## config.mk

```make
export PLATFORM = asap7
export DESIGN_NAME = exu_dp_core_flat
export DESIGN_NICKNAME = d
export VERILOG_FILES = /design/src/rtl/exu_dp_core_if.sv /design/src/rtl/exu_dp_core.sv /design/src/flat_wrapper.sv
export SDC_FILE = /design/constraint.sdc
export NUM_CORES = 2
export LEC_CHECK = 0
export ABC_AREA = 1
export BUFFER_PORTS_ARGS = -buffer_cell BUFx2_ASAP7_75t_R
export CORE_MARGIN = 0.5
export CORE_UTILIZATION = 40
export CORNER = BC
export DETAILED_ROUTE_END_ITERATION = 8
export PLACE_DENSITY_LB_ADDON = 0.2
export SETUP_SLACK_MARGIN = 2.0
export SLEW_MARGIN = 20
export SYNTH_ARGS = -nofsm -noshare
export SYNTH_HDL_FRONTEND = slang
export SYNTH_SLANG_ARGS = --single-unit
```

## constraint.sdc

```tcl
# times in ps, capacitances in fF
create_clock -name clk -period 500 [get_ports clk]
set_clock_uncertainty 10 [all_clocks]
set_input_delay 50 -clock clk [delete_from_list [all_inputs] [get_ports clk]]
set_output_delay 50 -clock clk [all_outputs]
set_load 1 [all_outputs]
```

## src/rtl/exu_dp_core_if.sv

```systemverilog
// Bundle between the EXU datapath mux (master) and the execution datapath core (slave).
// Carries the GPR read/write ports and the ALU operand/result lines.
interface exu_dp_if #(
   parameter int unsigned XLEN         = 32,
   parameter int unsigned GPR_AW       = 5,
   parameter int unsigned ALU_OPC_SIZE = 4
);
   logic [GPR_AW-1:0]       gpr_raddr1;
   logic [GPR_AW-1:0]       gpr_raddr2;
   logic [XLEN-1:0]         gpr_rdata1;
   logic [XLEN-1:0]         gpr_rdata2;
   logic [GPR_AW-1:0]       gpr_waddr;
   logic [XLEN-1:0]         gpr_wdata;
   logic                    gpr_wen;
   logic [ALU_OPC_SIZE-1:0] alu_opcode;
   logic [XLEN-1:0]         alu_src1;
   logic [XLEN-1:0]         alu_src2;
   logic [XLEN-1:0]         alu_dst;

   modport master (
      output gpr_raddr1, gpr_raddr2, gpr_waddr, gpr_wdata, gpr_wen,
             alu_opcode, alu_src1, alu_src2,
      input  gpr_rdata1, gpr_rdata2, alu_dst
   );

   modport slave (
      input  gpr_raddr1, gpr_raddr2, gpr_waddr, gpr_wdata, gpr_wen,
             alu_opcode, alu_src1, alu_src2,
      output gpr_rdata1, gpr_rdata2, alu_dst
   );
endinterface

```

## src/rtl/exu_dp_core.sv

```systemverilog
// Execution datapath: 32-entry GPR file with x0 hardwired to zero, integer ALU,
// and a retired-write counter plus last-write record for the trace port.
module exu_dp_core #(
   parameter int unsigned XLEN      = 32,
   parameter int unsigned GPR_AW    = 5,
   parameter bit          BYPASS_EN = 1'b1,
   parameter int unsigned CNT_W     = 32
) (
   input  logic              clk,
   input  logic              rst_n,
   exu_dp_if.slave           dp_op,
   output logic [CNT_W-1:0]  dbg_wr_cnt,
   output logic [GPR_AW-1:0] dbg_last_waddr,
   output logic [XLEN-1:0]   dbg_last_wdata,
   output logic              dbg_wr_vld
);

   localparam int unsigned NREG = 2 ** GPR_AW;
   localparam int unsigned SHW  = $clog2(XLEN);

   typedef enum logic [3:0] {
      ALU_ADD  = 4'd0,
      ALU_SUB  = 4'd1,
      ALU_SLL  = 4'd2,
      ALU_SLT  = 4'd3,
      ALU_SLTU = 4'd4,
      ALU_XOR  = 4'd5,
      ALU_SRL  = 4'd6,
      ALU_SRA  = 4'd7,
      ALU_OR   = 4'd8,
      ALU_AND  = 4'd9
   } alu_op_e;

   logic [XLEN-1:0]   gpr_q [NREG];
   logic              wr_commit;
   logic [GPR_AW-1:0] raddr [2];
   logic [XLEN-1:0]   rdata [2];

   assign wr_commit = dp_op.gpr_wen && (dp_op.gpr_waddr != '0);

   // ------------------------------------------------------------------
   // Register file
   // ------------------------------------------------------------------
   // NOTE: the GPRs must all clear on reset, so they are built from flops rather
   // than a RAM macro; a RAM array cannot be reset in one cycle.
   always_ff @(posedge clk or negedge rst_n) begin
      if (!rst_n) begin
         for (int i = 0; i < NREG; i++) gpr_q[i] <= '0;
      end else if (wr_commit) begin
         // NOTE: state is always updated with <= so every flop samples pre-edge values.
         gpr_q[dp_op.gpr_waddr] <= dp_op.gpr_wdata;
      end
   end

   assign raddr[0] = dp_op.gpr_raddr1;
   assign raddr[1] = dp_op.gpr_raddr2;

   always_comb begin
      for (int p = 0; p < 2; p++) begin
         rdata[p] = gpr_q[raddr[p]];
         if (BYPASS_EN && wr_commit && (raddr[p] == dp_op.gpr_waddr))
            rdata[p] = dp_op.gpr_wdata;
         // x0 wins over everything, including a bypassed write.
         if (raddr[p] == '0)
            rdata[p] = '0;
      end
   end

   assign dp_op.gpr_rdata1 = rdata[0];
   assign dp_op.gpr_rdata2 = rdata[1];

   // ------------------------------------------------------------------
   // ALU
   // ------------------------------------------------------------------
   logic [XLEN-1:0] src1, src2;
   logic [SHW-1:0]  shamt;

   assign src1  = dp_op.alu_src1;
   assign src2  = dp_op.alu_src2;
   assign shamt = src2[SHW-1:0];

   always_comb begin
      // NOTE: default first so every path assigns alu_dst and no latch is inferred.
      dp_op.alu_dst = '0;
      case (alu_op_e'(dp_op.alu_opcode))
         ALU_ADD:  dp_op.alu_dst = src1 + src2;
         ALU_SUB:  dp_op.alu_dst = src1 - src2;
         ALU_SLL:  dp_op.alu_dst = src1 << shamt;
         ALU_SLT:  dp_op.alu_dst = {{(XLEN-1){1'b0}}, ($signed(src1) < $signed(src2))};
         ALU_SLTU: dp_op.alu_dst = {{(XLEN-1){1'b0}}, (src1 < src2)};
         ALU_XOR:  dp_op.alu_dst = src1 ^ src2;
         ALU_SRL:  dp_op.alu_dst = src1 >> shamt;
         ALU_SRA:  dp_op.alu_dst = $unsigned($signed(src1) >>> shamt);
         ALU_OR:   dp_op.alu_dst = src1 | src2;
         ALU_AND:  dp_op.alu_dst = src1 & src2;
         default:  dp_op.alu_dst = '0;
      endcase
   end

   // ------------------------------------------------------------------
   // Debug / trace record
   // ------------------------------------------------------------------
   always_ff @(posedge clk or negedge rst_n) begin
      if (!rst_n) begin
         dbg_wr_cnt     <= '0;
         dbg_last_waddr <= '0;
         dbg_last_wdata <= '0;
         dbg_wr_vld     <= 1'b0;
      end else begin
         dbg_wr_vld <= wr_commit;
         if (wr_commit) begin
            dbg_wr_cnt     <= dbg_wr_cnt + CNT_W'(1);
            dbg_last_waddr <= dp_op.gpr_waddr;
            dbg_last_wdata <= dp_op.gpr_wdata;
         end
      end
   end

endmodule

```

## src/flat_wrapper.sv

```systemverilog
// flat-port wrapper written by rule: the top's interface ports become plain ports
module exu_dp_core_flat 
#(
   parameter int unsigned XLEN      = 32,
   parameter int unsigned GPR_AW    = 5,
   parameter bit          BYPASS_EN = 1'b1,
   parameter int unsigned CNT_W     = 32
)
  (clk, rst_n, dbg_wr_cnt, dbg_last_waddr, dbg_last_wdata, dbg_wr_vld, dp_op_gpr_raddr1, dp_op_gpr_raddr2, dp_op_gpr_waddr, dp_op_gpr_wdata, dp_op_gpr_wen, dp_op_alu_opcode, dp_op_alu_src1, dp_op_alu_src2, dp_op_gpr_rdata1, dp_op_gpr_rdata2, dp_op_alu_dst);
  exu_dp_if #(.XLEN(XLEN), .GPR_AW(GPR_AW)) dp_op_i ();
  input  logic clk;
  input  logic rst_n;
  output logic [CNT_W-1:0] dbg_wr_cnt;
  output logic [GPR_AW-1:0] dbg_last_waddr;
  output logic [XLEN-1:0] dbg_last_wdata;
  output logic dbg_wr_vld;
  input wire logic [$bits(dp_op_i.gpr_raddr1)-1:0] dp_op_gpr_raddr1;
  input wire logic [$bits(dp_op_i.gpr_raddr2)-1:0] dp_op_gpr_raddr2;
  input wire logic [$bits(dp_op_i.gpr_waddr)-1:0] dp_op_gpr_waddr;
  input wire logic [$bits(dp_op_i.gpr_wdata)-1:0] dp_op_gpr_wdata;
  input wire logic [$bits(dp_op_i.gpr_wen)-1:0] dp_op_gpr_wen;
  input wire logic [$bits(dp_op_i.alu_opcode)-1:0] dp_op_alu_opcode;
  input wire logic [$bits(dp_op_i.alu_src1)-1:0] dp_op_alu_src1;
  input wire logic [$bits(dp_op_i.alu_src2)-1:0] dp_op_alu_src2;
  output wire logic [$bits(dp_op_i.gpr_rdata1)-1:0] dp_op_gpr_rdata1;
  output wire logic [$bits(dp_op_i.gpr_rdata2)-1:0] dp_op_gpr_rdata2;
  output wire logic [$bits(dp_op_i.alu_dst)-1:0] dp_op_alu_dst;
  assign dp_op_i.gpr_raddr1 = dp_op_gpr_raddr1;
  assign dp_op_i.gpr_raddr2 = dp_op_gpr_raddr2;
  assign dp_op_i.gpr_waddr = dp_op_gpr_waddr;
  assign dp_op_i.gpr_wdata = dp_op_gpr_wdata;
  assign dp_op_i.gpr_wen = dp_op_gpr_wen;
  assign dp_op_i.alu_opcode = dp_op_alu_opcode;
  assign dp_op_i.alu_src1 = dp_op_alu_src1;
  assign dp_op_i.alu_src2 = dp_op_alu_src2;
  assign dp_op_gpr_rdata1 = dp_op_i.gpr_rdata1;
  assign dp_op_gpr_rdata2 = dp_op_i.gpr_rdata2;
  assign dp_op_alu_dst = dp_op_i.alu_dst;
  exu_dp_core #(.XLEN(XLEN), .GPR_AW(GPR_AW), .BYPASS_EN(BYPASS_EN), .CNT_W(CNT_W)) u_core (.clk(clk), .rst_n(rst_n), .dp_op(dp_op_i), .dbg_wr_cnt(dbg_wr_cnt), .dbg_last_waddr(dbg_last_waddr), .dbg_last_wdata(dbg_last_wdata), .dbg_wr_vld(dbg_wr_vld));
endmodule
```

==> run metrics <==
status finished clean; diode count 0; Net Sw Power 3580 uW; CP max stage delay around 53 ps; count of final setup violators 0; commonest non-fill, non-tap cell in the layout AO21x1; core area 2830 um2; WP data required 440 ps; Clock Path Buffers 3; Initial Utilization 0.401; H-Tree Depth 2; largest net degree at the start of global routing roughly 120; Max Cap Viol 0; die area ~3000 um2; WL M4 6.26 mm; synth top area cells DFFASRHQNx1 35%, AO21x1 13%, OA21x2 8.3%, NOR2x1 7.2%, NAND2x1 6.8%; RSZ-0062 raised after global routing no; leading area contributor after synthesis DFFASRHQNx1; Post-CTS Resized 0; I/O pin total approximately 280; TNS Setup 0 ps; Vias around 96,000; mapped cell area between 1000 and 1500 um2; CP max FO 51; Mean Syn Cell Area approximately 0.13 um2; cts hold-fix bufs 94; crit path capture type primary output; clock network power share 0.295; critical path's most frequent cell OAI21x1; Via density approximately 9; CP Cell Sequence BUFx6f > INVx6 > NOR2x2 > BUFx3 > AO32x1 > NAND2x1 > AO21x1 > AOI21x1 > OAI21x1 > OAI21x1 > BUFx2; fmax 2300 MHz; Setup CP Type input pin to primary output; Final Hold Viols 0; post-route M2 wirelength roughly 14 mm; global placement routability congestion ~0.63; Post-DRT Antenna Nets 0; fraction of layout cells with a size suffix above 1 0.217; Post-Synthesis Cells slightly above 9,000; number of DRC markers in iteration 0 approximately 2,400; clock-pin transition on the worst setup and hold timing paths 14 ps; DR WL M3 roughly 20 mm; Die Wd 54.3 um; total track usage 0.161; DRT Wirelength 41.2 mm; synthesized flop and latch total 1,062; final critical-path required period between 400 and 500 ps; DRC Markers 0; Worst Hold Class input pin to asynchronous set/reset pin; CTS Sinks around 1,100; drt first pass iters 6; Reg power frac 0.383; HPWL after DPL 26.9 mm; CP Launch Type input pin; Comb power frac 0.322; Ys Warns 1; data arrival time of the critical path roughly 380 ps; root buf cell BUFx16f; Worst slew margin 0.188; Lkg Pwr between 0.6 and 0.7 uW; TritonCTS clock tree built; Std-Cell Rows about 200; Worst Tran Pin Value 260 ps; Synth-to-Final Area Change 8.44%; vias in the first global route 79,000; Seq/Total Area, Yosys 0.354; Worst path slowest cell AO32x1; post-synthesis cell type count 46; global-route wire length before repair about 56 mm; Synth top area share 0.354; worst vdd ir 0.00470 V; GRT overflow 0; max-slew violation count 0; Final Cycle Share 0.871; Synth Flop Type DFFASRHQNx1; asr flop ratio synth 1.00; Power Density around 8500 nW/um2; chip height approximately 54 um; switching part of the total power 0.341; total CTS buffers 58; Layout Nets just over 10,000; port bufs ~280; Tot Pwr approximately 10,000 uW; internal power about 7000 uW; most frequent cells in the layout 1,665 x AO21x1, 1,062 x DFFASRHQNx1, 1,062 x TIEHIx1; setup bufs post-CTS 0; Clock Latency Late Sink about 83 ps; routed length per instance roughly 3.9 um
-- kinds of logic (layout without fill, tap and decap cells) --
kind of cell,Yosys count,in the layout,share of synthesized area
flops,1062,1062,0.354
other cells,1,1062,0.0000384
fa+ha+maj,12,12,0.00158
simple gates,2140,2140,0.171
xor+xnor,96,96,0.0136
compound gates,4019,4019,0.370
buf+inv,1726,1701,0.0897
-- flip-flops by register name, indices dropped and copies added (netlist names) --
signal / cells
u_core.dbg_last_wdata: 32
u_core.dbg_wr_cnt: 32
u_core.dbg_last_waddr: 5
u_core.dbg_wr_vld: 1
u_core.gpr_q: 992
-- metal layers --
metal	part of all wire	up-vias	track usage
M7	0	-	0
M6	0.00024	0	0
M5	0.026	14	0.0254
M4	0.15	710	0.0494
M3	0.49	8902	0.335
M2	0.33	55400	0.377
M1	-	31400	-
-- worst max-delay path, delay by kind of cell --
| family | cells | cell delay (ps) |
|---|---|---|
| AO/OA/AOI/OAI | 5 | 110 |
| buffers and inverters | 4 | 114 |
| AND/OR/NAND/NOR | 2 | 30 |
-- power by group through the flow --
stage,combinational [uW],clock [uW],sequential [uW]
floorplan,2760,0,4010
global placement,3280,0,4070
detailed placement,3300,0,4070
CTS,3330,3100,4010
global route,3490,3190,4050
finish,3380,3100,4020
-- stage by stage --
stage | util | hold slack, ps | instance area [um2] | instances | worst slack, ps
2_1_floorplan | - | 23.1 | 1180 | 10100 | 139
3_3_place_gp | 0.421 | 33.2 | 1190 | 10500 | 79.2
3_5_place_dp | 0.421 | 34.2 | 1190 | 10500 | 74.3
4_1_cts | 0.435 | 0.166 | 1230 | 10700 | 67.1
5_1_grt | 0.435 | 6.72 | 1230 | 10700 | 57.9
6_report | 0.435 | 13.2 | 1230 | 10700 | 64.5
-- layout make-up --
type	instances	area, um2
fill	14500	1600
tie	1062	46.5
multi-input combinational	6267	635
clock buffer	87	30.3
inverter	935	41.7
sequential	1062	403
timing repair buffer	658	58.4
clock inverter	21	2.55
tap	593	17.3
-- worst paths after layout --
kind | startpoint | to | slack [ps] | cells after the start
worst max-delay path | dp_op_gpr_raddr1[0] | dp_op_gpr_rdata1[13] | 64 | 11
min in group clk | dp_op_gpr_waddr[3] | u_core.dbg_last_waddr[3]$_DFFE_PN0P_ | 14 | 4
worst min-delay path | rst_n | u_core.dbg_wr_cnt[18]$_DFFE_PN0P_ | 13 | 5
worst max register to register | u_core.dbg_wr_cnt[2]$_DFFE_PN0P_ | u_core.dbg_wr_cnt[26]$_DFFE_PN0P_ | 251 | 8
max in group asynchronous | rst_n | u_core.gpr_q[351]$_DFFE_PN0P_ | 280 | 6
worst min register to register | u_core.dbg_wr_cnt[24]$_DFFE_PN0P_ | u_core.dbg_wr_cnt[24]$_DFFE_PN0P_ | 34 | 1
-- Yosys cell counts, types with 27 or more instances --
master / instances
AND2x2: 88
AND3x1: 56
AO21x1: 1665
AO221x1: 128
AO22x1: 57
AOI21x1: 417
AOI221x1: 71
AOI22x1: 31
BUFx2: 702
BUFx3: 46
DFFASRHQNx1: 1062
INVx1: 910
NAND2x1: 883
NAND3x1: 33
NOR2x1: 937
OA211x2: 158
OA21x2: 931
OAI21x1: 477
OAI22x1: 27
XNOR2x2: 27
XOR2x2: 67
No activity file was read; power rests on OpenSTA's default activity.
